### src/rtl/wash_pkg.sv
// Shared state codes, mode codes, output bundle and decode helpers for the wash cycle controller.
package wash_pkg;

   localparam int unsigned WDOG_CYCLES_DEF = 2047;
   localparam int unsigned WDOG_W_DEF      = 11;
   localparam int unsigned PHASE_W         = 3;
   localparam int unsigned MODE_W          = 2;

   localparam logic [PHASE_W-1:0] ST_IDLE  = 3'd0;
   localparam logic [PHASE_W-1:0] ST_READY = 3'd1;
   localparam logic [PHASE_W-1:0] ST_SOAK  = 3'd2;
   localparam logic [PHASE_W-1:0] ST_WASH  = 3'd3;
   localparam logic [PHASE_W-1:0] ST_RINSE = 3'd4;
   localparam logic [PHASE_W-1:0] ST_SPIN  = 3'd5;
   localparam logic [PHASE_W-1:0] ST_DONE  = 3'd6;
   localparam logic [PHASE_W-1:0] ST_FAULT = 3'd7;

   localparam logic [MODE_W-1:0] MODE_1 = 2'd1;
   localparam logic [MODE_W-1:0] MODE_2 = 2'd2;
   localparam logic [MODE_W-1:0] MODE_3 = 2'd3;

   typedef enum logic [PHASE_W-1:0] {
      S_IDLE  = ST_IDLE,
      S_READY = ST_READY,
      S_SOAK  = ST_SOAK,
      S_WASH  = ST_WASH,
      S_RINSE = ST_RINSE,
      S_SPIN  = ST_SPIN,
      S_DONE  = ST_DONE,
      S_FAULT = ST_FAULT
   } state_t;

   typedef struct packed {
      logic idle;
      logic ready1;
      logic ready2;
      logic ready3;
      logic soak;
      logic wash;
      logic rinse;
      logic spin;
      logic done;
      logic fault;
   } outs_t;

   localparam outs_t IDLE_OUTS = '{idle: 1'b1, default: 1'b0};

   // Phase step: abort wins, then pause hold, then the phase's own done flag, then watchdog expiry.
   function automatic state_t phase_next(state_t cur, state_t adv, logic abort,
                                         logic hold, logic flag, logic expired);
      state_t nxt;
      nxt = cur;
      if (abort)        nxt = S_IDLE;
      else if (hold)    nxt = cur;
      else if (flag)    nxt = adv;
      else if (expired) nxt = S_FAULT;
      return nxt;
   endfunction

   function automatic outs_t decode(state_t s, logic [MODE_W-1:0] mode, logic hold);
      outs_t o;
      o = '0;
      case (s)
         S_IDLE:  o.idle = 1'b1;
         S_READY: begin
            o.ready1 = (mode == MODE_1);
            o.ready2 = (mode == MODE_2);
            o.ready3 = (mode == MODE_3);
         end
         S_SOAK:  o.soak  = ~hold;
         S_WASH:  o.wash  = ~hold;
         S_RINSE: o.rinse = ~hold;
         S_SPIN:  o.spin  = ~hold;
         S_DONE:  o.done  = 1'b1;
         S_FAULT: begin
            o.idle  = 1'b1;
            o.fault = 1'b1;
         end
         default: o.idle = 1'b1;
      endcase
      return o;
   endfunction

endpackage

### src/rtl/phase_watchdog.sv
// Per-phase cycle counter; expired_c rises once the current phase has lasted LIMIT cycles.
module phase_watchdog #(
   parameter int unsigned LIMIT = 2047,
   parameter int unsigned W     = 11
) (
   input  logic clk,
   input  logic rst,
   input  logic clr,
   input  logic en,
   output logic expired_c
);

   logic [W-1:0] cnt;

   // cnt holds completed cycles in the phase; the current cycle makes it cnt+1.
   assign expired_c = (32'(cnt) + 32'd1) >= LIMIT;

   always_ff @(posedge clk or posedge rst) begin
      if (rst)                    cnt <= '0;
      else if (clr)               cnt <= '0;
      else if (en && !expired_c)  cnt <= cnt + W'(1);
   end

endmodule

### src/rtl/wash_cycle_ctrl.sv
// Washing machine cycle sequencer: select, soak, wash, rinse, spin, done, with per-phase watchdog.
// Optional lid-open pause in the timed phases when WASH_LID_PAUSE_EN is defined.
module wash_cycle_ctrl
   import wash_pkg::*;
#(
   parameter int unsigned WDOG_CYCLES = WDOG_CYCLES_DEF,
   parameter int unsigned WDOG_W      = WDOG_W_DEF
) (
   input  logic               clk,
   input  logic               rst,
   input  logic               start,
   input  logic               abort,
   input  logic [MODE_W-1:0]  mode,
   input  logic               lid_closed,
   input  logic               soaked,
   input  logic               washed,
   input  logic               rinsed,
   input  logic               spun,
   output logic               idle,
   output logic               ready1,
   output logic               ready2,
   output logic               ready3,
   output logic               soak,
   output logic               wash,
   output logic               rinse,
   output logic               spin,
   output logic               done,
   output logic               fault,
   output logic               paused,
   output logic [PHASE_W-1:0] phase_code
);

   state_t state, state_next;
   outs_t  outs_q;
   logic   in_phase_c, pause_c, paused_next_c;
   logic   wd_clr_c, wd_en_c, wd_expired_c;

   assign in_phase_c = state inside {S_SOAK, S_WASH, S_RINSE, S_SPIN};

`ifdef WASH_LID_PAUSE_EN
   assign pause_c = in_phase_c && !lid_closed;
`else
   assign pause_c = 1'b0;
`endif

   assign wd_clr_c = (state_next != state);
   assign wd_en_c  = in_phase_c && !pause_c;

   phase_watchdog #(
      .LIMIT (WDOG_CYCLES),
      .W     (WDOG_W)
   ) u_wdog (
      .clk       (clk),
      .rst       (rst),
      .clr       (wd_clr_c),
      .en        (wd_en_c),
      .expired_c (wd_expired_c)
   );

   always_ff @(posedge clk or posedge rst) begin
      if (rst) state <= S_IDLE;
      else     state <= state_next;
   end

   always_comb begin
      state_next    = state;
      paused_next_c = 1'b0;
      case (state)
         S_IDLE:  if (start && lid_closed && (mode != '0)) state_next = S_READY;
         S_READY: state_next = abort ? S_IDLE : S_SOAK;
         S_SOAK:  state_next = phase_next(state, S_WASH,  abort, pause_c, soaked, wd_expired_c);
         S_WASH:  state_next = phase_next(state, S_RINSE, abort, pause_c, washed, wd_expired_c);
         S_RINSE: state_next = phase_next(state, S_SPIN,  abort, pause_c, rinsed, wd_expired_c);
         S_SPIN:  state_next = phase_next(state, S_DONE,  abort, pause_c, spun,   wd_expired_c);
         S_DONE:  state_next = S_IDLE;
         S_FAULT: if (abort) state_next = S_IDLE;
         default: state_next = S_IDLE;
      endcase
      paused_next_c = pause_c && (state_next == state);
   end

   // Output registers track the state being entered so they line up with the state register.
   always_ff @(posedge clk or posedge rst) begin
      if (rst) begin
         outs_q     <= IDLE_OUTS;
         paused     <= 1'b0;
         phase_code <= ST_IDLE;
      end else begin
         outs_q     <= decode(state_next, mode, paused_next_c);
         paused     <= paused_next_c;
         phase_code <= state_next;
      end
   end

   assign idle   = outs_q.idle;
   assign ready1 = outs_q.ready1;
   assign ready2 = outs_q.ready2;
   assign ready3 = outs_q.ready3;
   assign soak   = outs_q.soak;
   assign wash   = outs_q.wash;
   assign rinse  = outs_q.rinse;
   assign spin   = outs_q.spin;
   assign done   = outs_q.done;
   assign fault  = outs_q.fault;

endmodule

### config.mk
export PLATFORM = ihp-sg13g2
export DESIGN_NAME = wash_cycle_ctrl
export DESIGN_NICKNAME = d
export VERILOG_FILES = /design/src/rtl/wash_pkg.sv /design/src/rtl/phase_watchdog.sv /design/src/rtl/wash_cycle_ctrl.sv
export SDC_FILE = /design/constraint.sdc
export NUM_CORES = 1
export LEC_CHECK = 0
export BUFFER_PORTS_ARGS = -buffer_cell sg13g2_buf_4
export CORE_MARGIN = 20
export CORE_UTILIZATION = 38
export CTS_BUF_LIST = sg13g2_buf_8 sg13g2_buf_16
export CTS_CLUSTER_DIAMETER = 100
export DETAILED_ROUTE_END_ITERATION = 10
export MAX_ROUTING_LAYER = Metal4
export PLACE_DENSITY_LB_ADDON = 0.05
export SLEW_MARGIN = 20
export SYNTH_ARGS = -nofsm -noshare
export SYNTH_HDL_FRONTEND = slang
export SYNTH_HIERARCHICAL = 1
export SYNTH_SLANG_ARGS = --single-unit
### constraint.sdc
create_clock -name clk -period 1.5 [get_ports clk]
set_input_delay 0.3 -clock clk [delete_from_list [all_inputs] [get_ports clk]]
set_output_delay 0.3 -clock clk [all_outputs]
set_load 0.01 [all_outputs]
==> flow_summary.toml, run 1 <==
[finish]
largest_reg_flops = 11
postLayoutCellArea_mm2 = 0.00307
num_antenna_cells = 0
top_regs = "u_wdog/cnt (11), phase_code (3)"
most_common_cell_after_layout_fill_and_taps_aside = "buf_1"
final_net_count = 219
finalCoreUtilization_pct = 51.0
max_flop_register = "u_wdog/cnt"
layout.cells.most_common_list = "buf_1 (29), buf_4 (23), dfrbpq_1 (22)"
layout-drive-gt1-share_pct = 22.5
flow.area_growth_from_synthesis_pct = 26.0

[synth]
synth-simple-area-share_pct = 29.8
synthFlopType = "dfrbpq_1"
syn-instance-count = 151
mean_syn_cell_area_um2 = 16.1
synth.net_count = 162
netlist_area_mm2 = 0.00244
complex_gate_fraction_of_the_synthesized_area_pct = 11.7
parity_gate_share_of_the_synthesized_area_counting_xor_and_xnor_cells_pct = 0.596
largest_family_of_logic_cells_by_synthesized_area = "simple AND/OR/NAND/NOR gates"
synth.area.top_cells = "dfrbpq_1 (48%), a21oi_1 (6.0%), nor3_1 (4.8%)"
yosys_warnings = 4
synth.yosys.seq_area_share_pct = 48.3
synth_top_cell_area_share_pct = 48.3
yosys.cell_types.count = 33
ys_seq_elements = 24
synth_largest_area_cell = "dfrbpq_1"
synth.area.mux_share_pct = 1.49

[global_route]
global_route_usage_over_all_layers_pct = 6.39
first_pass_grt_wire_length_um = 7260
globalRouteOverflowTotal = 0
grt_max_degree = 9
initial_antenna_violation_count = 0
number_of_global_route_vias_before_repair = 1227

[power_and_ir_drop]
post-layout-total-power_w = 0.00150
leakagePower_nw = 199
max-vdd-ir-drop_v = 0.00372
p_per_area_mw_per_mm2 = 489

[detailed_routing]
1st_pass_router_iterations = 4
detailroute.wirelength.metal4_um = 133
final_antenna_net_count = 0
drt_iter0_drc = 103
post_detailed_routing_wire_length_um = 4450
route.layer.metal2.wl_um = 2540
routed-wl-metal3_um = 1780
routed_length_per_instance_um = 21.3
overall_via_count_from_detail_route = 1217
post-route-drc-count = 0
drt-vias-per-instance = 5.82
routed.top_layer = "Metal4"

[outcome]
status = "completed"

[critical_path]
r2r-end = "idle$_DFF_PP1_"
critPathMaxFanout = 5
worst_path_required_ps = 1520
critical_path.reg2reg.startpoint = "u_wdog/cnt[7]$_DFFE_PP0P_"
path_class = "flip-flop to flip-flop"
crit_arrival_ps = 1460
critical-path-max-stage-delay_ps = 250
worst_setup_path_end_kind = "flip-flop"
timing.reg2reg.worst_path_depth = 8
startpoint_type = "flip-flop"
r2r_setup_slk_ps = 60
slowest_stage = "nor4_2"
worstPathCellList = "nand4_1 -> nor4_2 -> buf_2 -> nor2_2 -> a221oi_1 -> o21ai_1 -> nand2b_1 -> mux2_1"

[sta]
finalMaxSlewViolations = 0
fin_skew_ps = 2.65
maximum_clock_frequency_mhz = 695
final_period_minus_worst_setup_slack_ps = 1440
hold_slack_ps = 286
report.final.hold_viol_count = 0
tightestPinTransition_ps = 241
report.final.setup_viol = 0
finalCritPeriodShare_pct = 95.9
max_slew_margin_vs_limit_pct = 90.4
setup-tns-final_ps = 0
drv_fanout = 0
unrepaired_setup_endpoints_after_global_routing = "yes"

[flow_run]
max_cap_viol_count = 0

[min_path]
hold_crit_class = "input pin to flip-flop"
min_delay_worst_endpoint = "ready2$_DFF_PP0_"
hold_path_depth = 2
hold_path_startpoint = "mode[0]"

[floorplanning]
die_x_um = 120
io-pin-count = 25
floorplan.die_area_mm2 = 0.0144
die_h_um = 120
placementRows = 20
core-area_mm2 = 0.00602
starting_density_of_the_core_pct = 40.5
tap_cells = 0

[clocking]
cts.sink_count = 24
clock_latency_ps = 140
reg_clk_slew_reported_paths_ps = 30
cts_tree = "done"
cts_htree_levels = 2
cts_hold_buf = 0
max-clock-path-buffers = 2
cts_buffers = 5
clock-root-buffer = "buf_8"

[placed_design]
place_congestion = 0.622
dpl_cell_area_mm2 = 0.00288
hpwlAfterDp_um = 3570
port_buffers = 23
[final cells by class]
type / count / area, µm²
flip-flops and latches: 24 / 1180
repair buffers: 56 / 581
multi-input cells: 106 / 1090
inverters: 14 / 78.0
clock buffers: 5 / 118
clock inverters: 3 / 16.3
tie cells: 1 / 7.26
fillers: 371 / 2950
[cells in the mapped netlist (3+ instances only)]
| library cell | instances |
|---|---|
| nor3_1 | 13 |
| nor2_2 | 3 |
| inv_1 | 13 |
| dfrbpq_1 | 24 |
| nand2_1 | 4 |
| and3_1 | 4 |
| and2_1 | 3 |
| or2_1 | 6 |
| nor4_1 | 4 |
| a21oi_1 | 16 |
| o21ai_1 | 10 |
| nor2b_1 | 4 |
| buf_1 | 3 |
| nand3_1 | 4 |
| nand2b_1 | 5 |
| or3_1 | 3 |
| nor2_1 | 11 |
[logic make-up after synthesis]
| group | Yosys count |
|---|---|
| flip-flops | 24 |
| AND/OR/NAND/NOR | 73 |
| XOR/XNOR | 1 |
| buffers and inverters | 20 |
| AO/OA/AOI/OAI | 30 |
| multiplexers | 2 |
| other | 1 |
[critical path: cells and delay by family (launching register included)]
family | cells | cell delay (ps)
buf+inv | 1 | 160
compound gates | 2 | 270
flops | 1 | 190
simple gates | 4 | 580
mux | 1 | 120
[how the worst max path moves through the flow]
stage,start,end,slack (ps),cells past startpoint
floorplan,u_wdog/cnt[5]$_DFFE_PP0P_,u_wdog/cnt[6]$_DFFE_PP0P_,-70,10
global placement,u_wdog/cnt[8]$_DFFE_PP0P_,u_wdog/cnt[8]$_DFFE_PP0P_,-3,9
detailed placement,u_wdog/cnt[7]$_DFFE_PP0P_,u_wdog/cnt[8]$_DFFE_PP0P_,-80,9
CTS,u_wdog/cnt[8]$_DFFE_PP0P_,u_wdog/cnt[8]$_DFFE_PP0P_,8,10
global route,u_wdog/cnt[7]$_DFFE_PP0P_,idle$_DFF_PP1_,-60,8
finish,u_wdog/cnt[7]$_DFFE_PP0P_,idle$_DFF_PP1_,60,8
[metal layers]
| layer | global-route usage (%) | vias to the layer above |
|---|---|---|
| Metal3 | 6.98 | 25 |
| Metal2 | 12.0 | 538 |
| Metal5 | - | - |
| Metal4 | 0 | 0 |
| Metal1 | - | 654 |
[where the power goes]
group	internal (W)	switching, W	total (W)
logic	0.0000828	0.0000899	0.000173
clock network	0.000252	0.000159	0.000411
registers	0.000903	0.0000144	0.000918
[through the flow]
step	setup WS (ps)	std cells
after global placement	-3.11	198
after detailed placement	-80.9	198
after floorplan	-73.3	151
after global routing	-63.1	209
final	61.7	209
after CTS	7.80	207
[timing repair]
| action | CTS | global route |
|---|---|---|
| setup buffers | 1 | 2 |
| setup endpoints to repair | 10 | 17 |
| resized for setup | 0 | 8 |
| endpoints found under the hold margin | 0 | 0 |
| pin swaps | 1 | 8 |
No activity file was read; power rests on OpenSTA's default activity.
==> run 2, diff against run 1 <==
--- a/config.mk
+++ b/config.mk
@@ -5,6 +5,7 @@
 export SDC_FILE = /design/constraint.sdc
 export NUM_CORES = 1
 export LEC_CHECK = 0
+export ABC_AREA = 1
 export BUFFER_PORTS_ARGS = -buffer_cell sg13g2_buf_4
 export CORE_MARGIN = 20
 export CORE_UTILIZATION = 38
==> run 2 against run 1 <==
The flow now finishes with violations (negative setup slack). Utilization up 6.3 points. Sequential power up 3.7%. Clock-buffer cell count unchanged. Register-to-register slack worse by 450 ps. Largest cell class is now multi-input combinational cells. Largest power group unchanged. Highest routed layer unchanged.
==> flow_summary.toml, run 2 <==
[finish]
num_antenna_cells = 0
layout.cells.most_common_list = "buf_1 (63), nand2_2 (32), nand2_1 (30)"
final_net_count = 305
most_common_cell_after_layout_fill_and_taps_aside = "buf_1"
top_regs = "u_wdog/cnt (11), phase_code (3)"
finalCoreUtilization_pct = 57.3
flow.area_growth_from_synthesis_pct = 41.0
layout-drive-gt1-share_pct = 35.7
finalNonFillerCells = 294
filler_cell_count = 378
max_flop_register = "u_wdog/cnt"
largest_reg_flops = 11

[detailed_routing]
drt-vias-per-instance = 5.21
route.layer.metal2.wl_um = 2910
1st_pass_router_iterations = 4
drt_iter0_drc = 101
routed_length_per_instance_um = 19.3
final_antenna_net_count = 0
overall_via_count_from_detail_route = 1533
post-route-drc-count = 0
routed-wl-metal3_um = 2560
detailroute.wirelength.metal4_um = 194
post_detailed_routing_wire_length_um = 5670

[synth]
synth.area.top_cells = "dfrbpq_1 (43%), nand2_1 (12%), nand2_2 (6.8%)"
syn-instance-count = 198
yosys_warnings = 4
synth_top_cell_area_share_pct = 43.4
ranking_of_synthesized_cells_by_instance_count = "nand2_1 (45), dfrbpq_1 (24), inv_1 (20)"
yosys.cell_count.top_type = "nand2_1"
yosys.cell_types.count = 30
synthFlopType = "dfrbpq_1"
synth.net_count = 209
netlist_area_mm2 = 0.00271
ys_seq_elements = 24
synth.yosys.seq_area_share_pct = 43.4
mean_syn_cell_area_um2 = 13.7
synth_largest_area_cell = "dfrbpq_1"

[critical_path]
critical_path.reg2reg.startpoint = "u_wdog/cnt[2]$_DFFE_PP0P_"
critical_path.startpoint = "u_wdog/cnt[2]$_DFFE_PP0P_"
worst_setup_path_end_kind = "flip-flop"
path_class = "flip-flop to flip-flop"
timing.reg2reg.worst_path_depth = 20
critPathMaxFanout = 7
crit_arrival_ps = 1910
startpoint_type = "flip-flop"
worst_path_required_ps = 1530

[power_and_ir_drop]
post-layout-total-power_w = 0.00176
netSwitchingPower_w = 0.000381
sequential_power_share_pct = 54.1
p_int_w = 0.00138
sw_frac_of_total_pct = 21.7
clockPowerShare_pct = 23.2
p_per_area_mw_per_mm2 = 461
comb_power_share_pct = 22.6
max-vdd-ir-drop_v = 0.00452
leakagePower_nw = 202

[placed_design]
place_congestion = 0.598
hpwlAfterDp_um = 4200
port_buffers = 23
numPlacedInstances = 260

[global_route]
first_pass_grt_wire_length_um = 9080
globalRouteOverflowTotal = 0
global_route_usage_over_all_layers_pct = 7.17
initial_antenna_violation_count = 0
number_of_global_route_vias_before_repair = 1565
grt_max_degree = 9

[clocking]
clock-root-buffer = "buf_8"
cts_buffers = 5
reg_clk_slew_reported_paths_ps = 30
max-clock-path-buffers = 2
cts_tree = "done"
cts.sink_count = 24
cts_htree_levels = 2
clock_latency_ps = 140

[flow_run]
max_cap_viol_count = 0

[sta]
finalCritPeriodShare_pct = 126
max_slew_margin_vs_limit_pct = 89.3
drv_fanout = 0
report.final.setup_viol = 18
tightestPinTransition_ps = 268
fin_skew_ps = 3.40
report.final.hold_viol_count = 0
final_period_minus_worst_setup_slack_ps = 1890
unrepaired_setup_endpoints_after_global_routing = "yes"
finalMaxSlewViolations = 0
fin_ws_ps = -388
maximum_clock_frequency_mhz = 530

[floorplanning]
starting_density_of_the_core_pct = 40.6
die_x_um = 124
tap_cells = 0
io-pin-count = 25
placementRows = 21
floorplan.die_area_mm2 = 0.0155
core-area_mm2 = 0.00667
die_h_um = 124

[min_path]
hold_crit_class = "input pin to flip-flop"
hold_path_depth = 2
hold_path_startpoint = "mode[0]"

[outcome]
violated_checks = "negative setup slack"
status = "finished, violations left"
-- run 2: logic make-up after synthesis --
kind of cell / after synthesis / synth area share, %
and+or+nand+nor: 124 / 40.2
buffers and inverters: 32 / 9.71
DFF: 24 / 43.4
AOI/OAI and AO/OA: 15 / 5.36
xor gates and xnor gates: 2 / 1.07
other: 1 / 0.268
-- run 2: worst max-delay path, cell delays in order, from the launching register on --
cell and delay [ps]:
dfrbpq_2 190, nand2_2 90, nor2_2 100, buf_1 100, xnor2_1 110, nand2_1 100
nor2_2 90, nand2_2 60, nand2_2 50, nor2_2 40, o21ai_1 130, nand2_1 80
nand3_1 70, nor2_2 50, nor2_2 70, nand2_2 60, buf_8 90, buf_1 90
nor2_1 130, nand2_2 70, nand2_1 30
-- run 2: stage by stage --
stage                     TNS, ps  hold WS [ps]  setup WS, ps  instance area [µm²]
final                       -4140           297          -388                 3820
after global routing        -6700           291          -515                 3820
after CTS                   -2890           292          -276                 3730
after detailed placement    -2810           345          -306                 3370
after global placement      -2220           340          -243                 3370
after floorplan             -1450           286          -155                 2770
-- run 2: cell type report --
| type | count | area [µm²] | share of cell area [%] |
|---|---|---|---|
| multi-input cells | 141 | 1390 | 36.4 |
| flip-flops and latches | 24 | 1180 | 31.0 |
| repair buffers | 94 | 922 | 24.1 |
| inverters | 27 | 189 | 4.94 |
| clock buffers | 5 | 118 | 3.09 |
| clock inverters | 2 | 10.9 | 0.285 |
| tie cells | 1 | 7.26 | 0.190 |
-- run 2: layer usage --
metal / vias up / part of all wire (%) / track usage [%]
Metal2: 663 / 51 / 12.3
Metal4: 0 / 3.4 / 0
Metal5: - / 0 / -
Metal1: 832 / - / -
Metal3: 38 / 45 / 8.70
-- run 2: repair_timing --
item	CTS	global route
hold buffers	0	0
setup buffers	25	8
gates resized for setup	13	18
pin swaps	14	10
endpoints found under the setup margin	16	21
-- run 2: power groups by stage --
stage                     registers, W  clock network, W  logic [W]
after floorplan               0.000961                 0   0.000190
after global placement        0.000958                 0   0.000335
after detailed placement      0.000959                 0   0.000340
after CTS                     0.000953          0.000417   0.000380
after global routing          0.000956          0.000444   0.000431
final                         0.000952          0.000409   0.000398
-- run 2: worst paths after layout --
kind                                               to  slack [ps]
min                                  ready2$_DFF_PP0_         300
max in group asynchronous             fault$_DFF_PP0_         750
max                         u_wdog/cnt[7]$_DFFE_PP0P_        -390
max reg2reg                 u_wdog/cnt[7]$_DFFE_PP0P_        -390
min reg2reg                u_wdog/cnt[10]$_DFFE_PP0P_         360
min in group asynchronous   u_wdog/cnt[0]$_DFFE_PP0P_         430
==> run 3, diff against run 2 <==
--- a/config.mk
+++ b/config.mk
@@ -14,6 +14,7 @@
 export DETAILED_ROUTE_END_ITERATION = 10
 export MAX_ROUTING_LAYER = Metal4
 export PLACE_DENSITY_LB_ADDON = 0.05
+export SKIP_CTS_REPAIR_TIMING = 1
 export SLEW_MARGIN = 20
 export SYNTH_ARGS = -nofsm -noshare
 export SYNTH_HDL_FRONTEND = slang
==> run 3 against run 2 <==
The flow still finishes with violations (negative setup slack). Cell count shrank 5.8%. Die area is the same. Hold slack is essentially flat. Design area shrank 2.9%. Utilization shrank 1.6 points. Global-route usage shrank 0.63 points. Via count shrank 4.3%. Fmax grew 3.6%. Clock skew is essentially flat. Combinational power is essentially flat. Register-to-register slack gained 70 ps. Flip-flop and latch count is the same.
==> flow_summary.toml, run 3 (synthesis results as in run 2) <==
[critical_path]
slowest_stage = "dfrbpq_2"
timing.critical_path.buf_inv = 2
crit_arrival_ps = 1850
worst_path_required_ps = 1520
critical_path.reg2reg.startpoint = "u_wdog/cnt[0]$_DFFE_PP0P_"
worstPathCellList = "nand2_2 -> nor2_2 -> nand3_1 -> nand2_1 -> nand2_2 -> nor2_2 -> nand2_2 -> nand2_2 -> nor2_2 -> o21ai_1 -> a21oi_2 -> nand2_2 -> nor2_2 -> nor2_2 -> nand2_2 -> buf_8 -> buf_1 -> nor3_2 -> nand2_2 -> nand2_1"
path_class = "flip-flop to flip-flop"
r2r_setup_slk_ps = -320
timing.critical_path.depth = 20
critical-path-top-cell-by-count = "nand2_2"
timing.reg2reg.worst_path_depth = 20
worst_setup_path_end_kind = "flip-flop"
endpoint = "u_wdog/cnt[6]$_DFFE_PP0P_"
critPathMaxFanout = 8
r2r-end = "u_wdog/cnt[6]$_DFFE_PP0P_"
critPathTopFamily = "simple AND/OR/NAND/NOR gates"
critical-path-max-stage-delay_ps = 190
critical_path.startpoint = "u_wdog/cnt[0]$_DFFE_PP0P_"
startpoint_type = "flip-flop"

[clocking]
cts_htree_levels = 2
cts.sink_count = 24
max-clock-path-buffers = 2
clock-root-buffer = "buf_8"
cts_tree = "done"
cts_buffers = 5
reg_clk_slew_reported_paths_ps = 30
clock_latency_ps = 140

[detailed_routing]
1st_pass_router_iterations = 4
drt_iter0_drc = 50
final_antenna_net_count = 0
routed_length_per_instance_um = 19.3
post_detailed_routing_wire_length_um = 5350
post-route-drc-count = 0
drt-vias-per-instance = 5.30
overall_via_count_from_detail_route = 1467

[finish]
largest_reg_flops = 11
num_antenna_cells = 0
filler_cell_count = 383
final-seq-area_mm2 = 0.00118
most_common_cell_after_layout_fill_and_taps_aside = "buf_1"
finalNonFillerCells = 277
final_net_count = 288
layout-drive-gt1-share_pct = 37.2
postLayoutCellArea_mm2 = 0.00371
area_of_the_multi_input_gates_mm2 = 0.00138
flow.area_growth_from_synthesis_pct = 37.0
finalCoreUtilization_pct = 55.6
layout.cells.most_common_list = "buf_1 (45), nand2_2 (34), nand2_1 (28)"
top_regs = "u_wdog/cnt (11), phase_code (3)"
max_flop_register = "u_wdog/cnt"

[power_and_ir_drop]
p_per_area_mw_per_mm2 = 473
max-vdd-ir-drop_v = 0.00741
leakagePower_nw = 210

[global_route]
first_pass_grt_wire_length_um = 8290
global_route_usage_over_all_layers_pct = 6.54
initial_antenna_violation_count = 0
number_of_global_route_vias_before_repair = 1442
globalRouteOverflowTotal = 0
grt_max_degree = 9

[sta]
tightestPinTransition_ps = 266
fin_skew_ps = 2.92
report.final.hold_viol_count = 0
drv_fanout = 0
finalMaxSlewViolations = 0
fin_ws_ps = -322
final_period_minus_worst_setup_slack_ps = 1820
report.final.setup_viol = 16
finalCritPeriodShare_pct = 121
max_slew_margin_vs_limit_pct = 89.4
setup-tns-final_ps = -3270
maximum_clock_frequency_mhz = 549
unrepaired_setup_endpoints_after_global_routing = "yes"

[placed_design]
place_congestion = 0.598
port_buffers = 23
hpwlAfterDp_um = 4200
numPlacedInstances = 260
dpl_cell_area_mm2 = 0.00337

[floorplanning]
placementRows = 21
core-area_mm2 = 0.00667
starting_density_of_the_core_pct = 40.6
floorplan.die_area_mm2 = 0.0155
tap_cells = 0
die_x_um = 124
io-pin-count = 25
die_h_um = 124

[outcome]
status = "finished, violations left"
violated_checks = "negative setup slack"

[flow_run]
max_cap_viol_count = 0

[min_path]
hold_path_depth = 2
hold_crit_class = "input pin to flip-flop"
run 3: metal layers:
metal | part of all wire [%] | wire length [µm] | GRT usage [%] | up-vias
Metal5 | 0 | 0 | - | -
Metal4 | 1.2 | 62 | 0 | 0
Metal3 | 46 | 2470 | 8.42 | 23
Metal2 | 53 | 2820 | 10.6 | 646
Metal1 | - | - | - | 798
run 3: layout make-up:
type                            count  area share [%]
Clock inverter                      2           0.293
Clock buffer                        5            3.18
Sequential cell                    24            31.9
Multi-Input combinational cell    141            37.1
Inverter                           27            5.04
Timing Repair Buffer               77            22.3
Tie cell                            1           0.196
run 3: metrics by stage:
stage	hold slack, ps	total power, W	setup slack [ps]
final	296	0.00176	-322
after global routing	292	0.00183	-455
after CTS	292	0.00171	-322
after detailed placement	345	0.00130	-306
after global placement	340	0.00129	-243
after floorplan	286	0.00115	-155
run 3: worst reg2reg max path: cells and delay by family, from the launching register on:
kind | cells | stage delay (ps)
AO/OA/AOI/OAI | 2 | 220
flip-flops | 1 | 190
AND/OR/NAND/NOR | 16 | 1110
buffers and inverters | 2 | 180
run 3: how the worst min path moves through the flow:
stage | from | endpoint | slack, ps
4_1_cts | mode[0] | ready2$_DFF_PP0_ | 290
2_1_floorplan | u_wdog/cnt[6]$_DFFE_PP0P_ | u_wdog/cnt[6]$_DFFE_PP0P_ | 290
3_3_place_gp | u_wdog/cnt[10]$_DFFE_PP0P_ | u_wdog/cnt[10]$_DFFE_PP0P_ | 340
5_1_grt | mode[1] | ready1$_DFF_PP0_ | 290
3_5_place_dp | u_wdog/cnt[10]$_DFFE_PP0P_ | u_wdog/cnt[10]$_DFFE_PP0P_ | 350
6_report | mode[0] | ready2$_DFF_PP0_ | 300
run 3: where the power goes:
part / switching (W) / internal [W] / total (W)
Clock: 0.000157 / 0.000250 / 0.000407
Sequential: 0.0000215 / 0.000931 / 0.000952
Combinational: 0.000196 / 0.000200 / 0.000396
